**config.mk**
```make
export PLATFORM = asap7
export DESIGN_NAME = alu_multibyte_ctrl
export DESIGN_NICKNAME = d
export VERILOG_FILES = /design/src/rtl/alu_multibyte_ctrl.sv
export SDC_FILE = /design/constraint.sdc
export NUM_CORES = 1
export LEC_CHECK = 0
export BUFFER_PORTS_ARGS = -buffer_cell BUFx3_ASAP7_75t_R
export CAP_MARGIN = 20
export CELL_PAD_IN_SITES_DETAIL_PLACEMENT = 0
export CELL_PAD_IN_SITES_GLOBAL_PLACEMENT = 1
export CORE_UTILIZATION = 40
export CORNER = TC
export CTS_BUF_LIST = BUFx4_ASAP7_75t_R BUFx8_ASAP7_75t_R BUFx16f_ASAP7_75t_R
export DETAILED_ROUTE_END_ITERATION = 12
export PLACE_DENSITY = 0.87
export SYNTH_ARGS = -nofsm -noshare
export SYNTH_HDL_FRONTEND = slang
export SYNTH_SLANG_ARGS = --single-unit
```
**constraint.sdc**
```tcl
# times in ps, capacitances in fF
create_clock -name clk -period 335 [get_ports clk]
set_clock_uncertainty 20 [all_clocks]
set_input_delay 33.5 -clock clk [delete_from_list [all_inputs] [get_ports clk]]
set_output_delay 33.5 -clock clk [all_outputs]
set_load 1 [all_outputs]
```
**src/rtl/alu_multibyte_ctrl.sv**
```systemverilog
// Byte-serial sequencer driving an external 8-bit ALU over NBYTES-wide operands, LSB first.
// Define ALU_CTRL_SUB_EN to make op 2'b11 a subtract; otherwise 2'b11 is rejected via err.
`ifndef ADD_FN
`define ADD_FN 2'b00
`endif
`ifndef AND_FN
`define AND_FN 2'b01
`endif
`ifndef OR_FN
`define OR_FN  2'b10
`endif

module alu_multibyte_ctrl #(
   parameter int NBYTES = 4
) (
   input  logic                  clk,
   input  logic                  rst,
   input  logic                  start,
   input  logic [1:0]            op,
   input  logic [8*NBYTES-1:0]   a,
   input  logic [8*NBYTES-1:0]   b,
   input  logic                  c_in,
   output logic                  busy,
   output logic                  done,
   output logic [8*NBYTES-1:0]   result,
   output logic [2:0]            czn,
   output logic                  err,
   output logic [7:0]            alu_in1,
   output logic [7:0]            alu_in2,
   output logic                  alu_c_in,
   output logic [1:0]            alu_opcode,
   input  logic [7:0]            alu_out,
   input  logic [2:0]            CZN_from_ALU
);
   localparam int W  = 8 * NBYTES;
   localparam int IW = $clog2(NBYTES);

   typedef enum logic [1:0] {IDLE, RUN, DONE} state_t;
   state_t state, state_nx;

   logic [W-1:0]  a_r, b_r;
   logic [1:0]    op_r;
   logic          sub_r, carry, zacc, arith;
   logic [IW-1:0] idx;
   logic          last, op_legal, op_sub;

   // The ALU's own N and Z are not trusted across bytes; N/Z come from the word.
   logic unused_alu_flags;
   assign unused_alu_flags = ^CZN_from_ALU[2:1];

   assign last  = (idx == IW'(NBYTES - 1));
   assign arith = sub_r | (op_r == `ADD_FN);

   always_comb begin
      op_sub   = 1'b0;
      op_legal = 1'b1;
`ifdef ALU_CTRL_SUB_EN
      op_sub   = (op == 2'b11);
`else
      op_legal = (op != 2'b11);
`endif
   end

   always_ff @(posedge clk or posedge rst) begin
      if (rst) state <= IDLE;
      else     state <= state_nx;
   end

   always_comb begin
      state_nx = state;
      case (state)
         IDLE:    if (start) state_nx = op_legal ? RUN : DONE;
         RUN:     if (last)  state_nx = DONE;
         DONE:    state_nx = IDLE;
         default: state_nx = IDLE;
      endcase
   end

   always_comb begin
      busy       = (state != IDLE);
      done       = (state == DONE);
      alu_in1    = 8'h00;
      alu_in2    = 8'h00;
      alu_c_in   = 1'b0;
      alu_opcode = 2'b00;
      if (state == RUN) begin
         for (int k = 0; k < NBYTES; k++) begin
            if (idx == IW'(k)) begin
               alu_in1 = a_r[8*k +: 8];
               alu_in2 = b_r[8*k +: 8];
            end
         end
         alu_c_in   = arith & carry;
         alu_opcode = sub_r ? `ADD_FN : op_r;
      end
   end

   always_ff @(posedge clk or posedge rst) begin
      if (rst) begin
         a_r    <= '0;
         b_r    <= '0;
         op_r   <= 2'b00;
         sub_r  <= 1'b0;
         carry  <= 1'b0;
         zacc   <= 1'b0;
         idx    <= '0;
         result <= '0;
         czn    <= 3'b000;
         err    <= 1'b0;
      end else begin
         case (state)
            IDLE: if (start) begin
               if (op_legal) begin
                  // SUB is a + ~b + 1, so b is stored pre-inverted and carry seeded with 1
                  a_r    <= a;
                  b_r    <= op_sub ? ~b : b;
                  op_r   <= op;
                  sub_r  <= op_sub;
                  carry  <= op_sub | ((op == `ADD_FN) & c_in);
                  idx    <= '0;
                  zacc   <= 1'b1;
                  result <= '0;
               end else begin
                  err    <= 1'b1;
               end
            end
            RUN: begin
               for (int k = 0; k < NBYTES; k++)
                  if (idx == IW'(k)) result[8*k +: 8] <= alu_out;
               carry <= CZN_from_ALU[0];
               zacc  <= zacc & (alu_out == 8'h00);
               idx   <= idx + 1'b1;
               if (last) begin
                  czn <= {alu_out[7], zacc & (alu_out == 8'h00), arith & CZN_from_ALU[0]};
                  err <= 1'b0;
               end
            end
            default: ;
         endcase
      end
   end
endmodule

```
==> results.ini, run 1 <==
[worst_setup_path]
worst_setup_path_start_kind=flip-flop
crit_path_end_kind=output port
critical_path_arrival_ps=279
worst-endpoint-required_ps=282
worst-setup-path-type=flip-flop to output port
crit_path_max_fanout=8

[synth]
ys_seq_area_share_pct=52.4
synth_area_per_cell_um2=0.151
ys_types=28
synth-async-reset-ratio_pct=100
yosys_register_bits=108
synth_area_um2=78.1
synth.yosys.warnings=1
synth_flop_cell=DFFASRHQNx1_ASAP7_75t_R
post_synthesis_cells=519

[cells_and_area]
post-route-cell-area_um2=115
postLayoutCoreUtil_pct=60.1
final_cell_mix=226 x BUFx2_ASAP7_75t_R, 148 x BUFx3_ASAP7_75t_R, 108 x DFFASRHQNx1_ASAP7_75t_R, 108 x TIEHIx1_ASAP7_75t_R, 103 x NAND2x1_ASAP7_75t_R
syn_to_final_growth_pct=47.6
nets=1068
layoutNonFillerInstCount=1093
layout.cells.most_common=BUFx2_ASAP7_75t_R
drive_gt1_share_pct=54.7
antenna_diode_count=0

[drt]
drt_drc_violations_left=0
drt_wl_total_mm=1.97
route.detailed.vias_per_inst=6.23
final_antenna_net_count=0
route.vias.total=6810
drt_pass1_iterations=4
drt_iter0_markers=112
wirelength_per_cell_um=1.80

[floorplanning]
ios=138
die_h_um=16.0
die_w_um=16.0
initial_utilization_pct=40.7
die_outline_area_um2=255
fp.coreArea_um2=192
rows=51

[power_and_ir_drop]
power.clock.fraction_pct=9.2
static-leakage-power_nw=86.1
power.ir.vdd_worst_mv=4.66
sequentialPowerShare_pct=33.8
p_per_area_nw_per_um2=19100
internal_power_mw=1.44
power.share.switching_pct=34.8
total_switching_power_uw=765
power_frac_comb_pct=57.0

[timing]
max_freq_mhz=3010
drv_slew=0
period_needed_ps=332
final_worst_path_cycle_share_pct=99.2
timing_worst_slew_pin_value_ps=105
max-slew-margin-rel_pct=67.1
timing.setup.tns_ps=0
unrepaired_setup_endpoints_after_global_routing=yes
final.hold.worst_slack_ps=4.64
setup_viol_count_final=0
report.final.hold_viol_count=0

[cts]
htreeDepth=3
cts.root.buffer_cell=BUFx4_ASAP7_75t_R
cts.sink_count=108
clock_path_buffers=2
clock_edge_transition_at_the_registers_on_the_reported_setup_and_hold_paths_ps=28
worstSkewPairLatency_ps=66
cts_tree=built
cts_inserted_buffers=9

[min_path]
hold_wc_path_type=primary input to flip-flop

[placed_design]
placed_instances=844
placement.io_buffers=135
finalWeightedCongestion=0.571
placement.cell_area_um2=95.7
dp_hpwl_mm=1.22

[global_routing]
globalRouteTotalUtil_pct=8.98
overflow=0
maximum_number_of_pins_on_one_net_before_global_route_repair=57
grt_first_pass_wirelength_mm=3.02
first_global_vias=6252

[status]
status=finished clean

[job]
maxcap_violations=0

-- cells by family after synthesis --
| kind of cell | synth area share (%) |
|---|---|
| AO/OA/AOI/OAI | 23.7 |
| flip-flops | 52.4 |
| other | 0.0560 |
| AND/OR/NAND/NOR | 14.7 |
| buffers and inverters | 9.09 |
-- routing by layer --
layer  part of all wire (%)  routed length [um]  global-route usage, %  vias to the layer above
M4                       10                 197                   2.75                       73
M5                      3.6                  70                   2.79                        0
M3                       51                1010                   18.4                      443
M2                       35                 690                   19.9                     3731
M7                        0                   0                      0                        -
M6                        0                   0                      0                        0
M1                        -                   -                      -                     2563
-- critical path, cell delays in order, from the launching register on --
cell                     delay, ps
DFFASRHQNx1_ASAP7_75t_R         72
BUFx6f_ASAP7_75t_R              29
BUFx12f_ASAP7_75t_R             21
NAND2x1_ASAP7_75t_R              9
OA211x2_ASAP7_75t_R             36
OA21x2_ASAP7_75t_R              25
BUFx3_ASAP7_75t_R               18
-- cell usage after synthesis (5+ instances only) --
cell type | count | share of area [%]
BUFx4f_ASAP7_75t_R | 7 | 1.0
NAND2x1_ASAP7_75t_R | 103 | 12
AND3x1_ASAP7_75t_R | 5 | 0.56
OA211x2_ASAP7_75t_R | 36 | 5.4
DFFASRHQNx1_ASAP7_75t_R | 108 | 52
AO32x1_ASAP7_75t_R | 25 | 3.7
BUFx6f_ASAP7_75t_R | 9 | 1.7
AND2x2_ASAP7_75t_R | 6 | 0.67
OR3x1_ASAP7_75t_R | 6 | 0.67
AO22x2_ASAP7_75t_R | 7 | 1.3
AO21x1_ASAP7_75t_R | 8 | 0.90
OA21x2_ASAP7_75t_R | 87 | 11
INVx1_ASAP7_75t_R | 74 | 4.1
BUFx2_ASAP7_75t_R | 17 | 1.6
-- final timing paths --
path                             from         end  slack [ps]  depth (start not counted)
max                            idx[0]  alu_in2[2]           3                          6
min                        alu_out[7]        zacc           5                          4
max reg2reg                  state[0]     b_r[22]          13                          8
min reg2reg                      zacc        zacc          40                          1
max in group asynchronous         rst     b_r[18]         245                          5
min in group asynchronous         rst  result[15]           9                          5
-- final cells by class --
class	count	area (um^2)
clock inverters	1	0.0875
tie cells	108	4.72
clock buffers	14	1.57
flip-flops and latches	108	40.9
repair buffers	386	31.6
inverters	75	3.34
well taps	102	2.97
multi-input cells	299	30.1
fillers	920	76.5
-- stage by stage --
| stage | setup WS, ps | power [mW] |
|---|---|---|
| final | 2.71 | 2.20 |
| after global routing | -6.50 | 2.28 |
| after CTS | 0.0456 | 2.15 |
| after detailed placement | 41.3 | 1.78 |
| after global placement | 44.3 | 1.77 |
| after floorplan | 70.9 | 1.55 |
-- registers in the layout (all words and copies together) (netlist names) --
name,count
op_r,2
idx,2
carry,1
czn,3
a_r,32
state,2
b_r,32
result,32
err,1
zacc,1
-- repair_timing --
item,CTS,global route
resized for setup,10,6
gates cloned,2,1
hold buffers,174,52
setup endpoints to repair,17,17
setup buffers,5,0
endpoints found under the hold margin,124,45
pin swaps,0,1
-- power by group through the flow --
stage	combinational [mW]	sequential (mW)	clock [mW]
floorplan	0.811	0.741	0
global placement	1.01	0.759	0
detailed placement	1.02	0.762	0
CTS	1.21	0.742	0.205
global route	1.31	0.752	0.215
finish	1.25	0.743	0.203
No activity file was read; power rests on OpenSTA's default activity.
==> inputs of run 2 (changes only) <==
--- a/config.mk
+++ b/config.mk
@@ -13,6 +13,7 @@
 export CORNER = TC
 export CTS_BUF_LIST = BUFx4_ASAP7_75t_R BUFx8_ASAP7_75t_R BUFx16f_ASAP7_75t_R
 export DETAILED_ROUTE_END_ITERATION = 12
+export GPL_ROUTABILITY_DRIVEN = 0
 export PLACE_DENSITY = 0.87
 export SYNTH_ARGS = -nofsm -noshare
 export SYNTH_HDL_FRONTEND = slang
==> constraint.sdc (replaced) <==
# times in ps, capacitances in fF
create_clock -name clk -period 335 [get_ports clk]
set_clock_uncertainty 20 [all_clocks]
set_input_delay 16.75 -clock clk [delete_from_list [all_inputs] [get_ports clk]]
set_output_delay 16.75 -clock clk [all_outputs]
set_load 1 [all_outputs]
==> run 2 against run 1 <==
Largest cell class unchanged; sequential power barely moved; sequential share of layout area fell by 1.7 points; setup slack improved by 8.4 ps; cell count rose by 7.9%; critical endpoint unchanged.
==> results.ini, run 2 (synthesis gave the netlist of run 1 again) <==
[status]
status=finished clean  ; unchanged

[cts]
clock_path_buffers=2  ; unchanged
worstSkewPairLatency_ps=65  ; was 66 ps
cts_tree=built  ; unchanged
clock_edge_transition_at_the_registers_on_the_reported_setup_and_hold_paths_ps=28  ; about the same
cts.root.buffer_cell=BUFx4_ASAP7_75t_R  ; unchanged
htreeDepth=3  ; unchanged
cts_inserted_buffers=9  ; unchanged
cts.sink_count=108  ; unchanged

[worst_setup_path]
crit_end=alu_in2[2]  ; unchanged
cp_top_family=buffers and inverters  ; was flip-flops
worst-r2r-cell-count=7  ; was 8
worst-endpoint-required_ps=298  ; was 282 ps
rrSetupSlack_ps=18  ; was 13 ps
critical_path_arrival_ps=287  ; was 279 ps
timing.critical_path.slowest_cell_delay_ps=67  ; was 72 ps
crit_path_max_fanout=27  ; was 8
worst_path_max_delay_cell=DFFASRHQNx1_ASAP7_75t_R  ; unchanged
rr_startpoint=state[0]  ; unchanged
timing.critical_path.buf_inv=3  ; unchanged
crit_path_end_kind=output port  ; unchanged
worst_setup_path_start_kind=flip-flop  ; unchanged
critical_path.cell_chain=BUFx6f -> BUFx6f -> NAND2x1 -> OA211x2 -> OA21x2 -> BUFx3  ; was BUFx6f -> BUFx12f -> NAND2x1 -> OA211x2 -> OA21x2 -> BUFx3
critical_path.most_common_cell=BUFx6f_ASAP7_75t_R
worst-setup-path-type=flip-flop to output port  ; unchanged
critical_path.reg2reg.endpoint=a_r[26]  ; was b_r[22]
crit_cells=6  ; unchanged
startpoint=idx[0]  ; unchanged

[placed_design]
placement.io_buffers=135  ; unchanged
placement.cell_area_um2=96.1  ; was 95.7 um^2
dp_hpwl_mm=1.28  ; was 1.22 mm

[timing]
timing_worst_slew_pin_value_ps=175  ; was 105 ps
final.hold.worst_slack_ps=3.16  ; was 4.64 ps
setup_viol_count_final=0  ; unchanged
report.final.hold_viol_count=0  ; unchanged
max_freq_mhz=3090  ; was 3010 MHz
final_worst_path_cycle_share_pct=96.7  ; was 99.2%
timing.setup.tns_ps=0  ; unchanged
max-slew-margin-rel_pct=45.4  ; was 67.1%
unrepaired_setup_endpoints_after_global_routing=no  ; was yes
period_needed_ps=324  ; was 332 ps
drv_slew=0  ; unchanged

[job]
maxcap_violations=0  ; unchanged

[floorplanning]
fp.coreArea_um2=192  ; unchanged
die_w_um=16.0  ; unchanged
die_outline_area_um2=255  ; unchanged
ios=138  ; unchanged
rows=51  ; unchanged
initial_utilization_pct=40.7  ; unchanged
die_h_um=16.0  ; unchanged

[global_routing]
overflow=0  ; unchanged
grt_first_pass_wirelength_mm=3.04  ; was 3.02 mm
globalRouteTotalUtil_pct=9.02  ; was 8.98%
maximum_number_of_pins_on_one_net_before_global_route_repair=41  ; was 57
first_global_vias=6348  ; was 6252

[cells_and_area]
antenna_diode_count=0  ; unchanged
syn_to_final_growth_pct=55.1  ; was 47.6%
drive_gt1_share_pct=58.3  ; was 54.7%
layout.cells.most_common=BUFx2_ASAP7_75t_R  ; unchanged
biggestRegsByFlops=a_r x32, b_r x32, result x32  ; unchanged
nets=1154  ; was 1068
postLayoutCoreUtil_pct=63.2  ; was 60.1%
post-route-cell-area_um2=121  ; was 115 um^2
final_cell_mix=307 x BUFx2_ASAP7_75t_R, 154 x BUFx3_ASAP7_75t_R, 108 x DFFASRHQNx1_ASAP7_75t_R, 108 x TIEHIx1_ASAP7_75t_R, 103 x NAND2x1_ASAP7_75t_R  ; was 226 x BUFx2_ASAP7_75t_R, 148 x BUFx3_ASAP7_75t_R, 108 x DFFASRHQNx1_ASAP7_75t_R, 108 x TIEHIx1_ASAP7_75t_R, 103 x NAND2x1_ASAP7_75t_R
filler_cells=848  ; was 920

[power_and_ir_drop]
p_per_area_nw_per_um2=18500  ; was 19100 nW/um^2
report.power.total_mw=2.24  ; was 2.20 mW
power.ir.vdd_worst_mv=4.86  ; was 4.66 mV
static-leakage-power_nw=91.8  ; was 86.1 nW

[drt]
drt_pass1_iterations=4  ; unchanged
drt_wl_total_mm=2.16  ; was 1.97 mm
route.vias.total=7261  ; was 6810
final_antenna_net_count=0  ; unchanged
route.detailed.vias_per_inst=6.16  ; was 6.23
drt_drc_violations_left=0  ; unchanged
drt_iter0_markers=151  ; was 112
wirelength_per_cell_um=1.83  ; was 1.80 um

[min_path]
hold_wc_path_type=primary input to flip-flop  ; unchanged

[run 2: metal layers]
metal	GRT usage, %	up-vias	routed length (um)
M1	-	2735	-
M2	19.9	3911	712
M3	18.9	535	1160
M4	2.28	80	214
M5	2.87	0	70
M6	0	0	0
M7	0	-	0
[run 2: area by class of cell]
| type | count | area (um^2) | share of cell area [%] |
|---|---|---|---|
| Tie cell | 108 | 4.72 | 3.90 |
| Timing Repair Buffer | 472 | 37.5 | 30.9 |
| Sequential cell | 108 | 40.9 | 33.8 |
| Multi-Input combinational cell | 299 | 30.1 | 24.8 |
| Clock inverter | 1 | 0.0875 | 0.0722 |
| Tap cell | 102 | 2.97 | 2.45 |
| Clock buffer | 14 | 1.57 | 1.30 |
| Inverter | 75 | 3.32 | 2.74 |
[run 2: report_power, final]
group,total [mW],switching (mW),internal (mW)
Clock,0.205,0.119,0.0858
Combinational,1.29,0.549,0.740
Sequential,0.744,0.118,0.626
[run 2: how the worst min path moves through the flow]
stage,start,end,cells past startpoint
3_5_place_dp,a[18],a_r[18],2
5_1_grt,op[0],state[1],4
2_1_floorplan,alu_out[2],result[10],1
4_1_cts,a[8],a_r[8],2
6_report,op[0],state[1],4
3_3_place_gp,b[13],b_r[13],2
[run 2: metrics by stage]
step                std cells  setup slack [ps]
global placement          849              37.8
detailed placement        849              34.3
global route             1179              3.43
floorplan                 626              10.3
finish                   1179              11.1
CTS                      1041              1.76
[run 2: what timing repair did]
item / CTS / global route
gates resized for setup: 1 / 10
setup buffers: 3 / 3
pin swaps: 0 / 0
setup endpoints to repair: 11 / 22
cloned: 0 / 2
hold endpoints to repair: 142 / 140
hold buffers: 174 / 133
[run 2: worst min-delay path, cell delays in order]
cell and delay, ps:
BUFx2_ASAP7_75t_R 15, BUFx3_ASAP7_75t_R 17, AND2x2_ASAP7_75t_R 23, OA211x2_ASAP7_75t_R 33
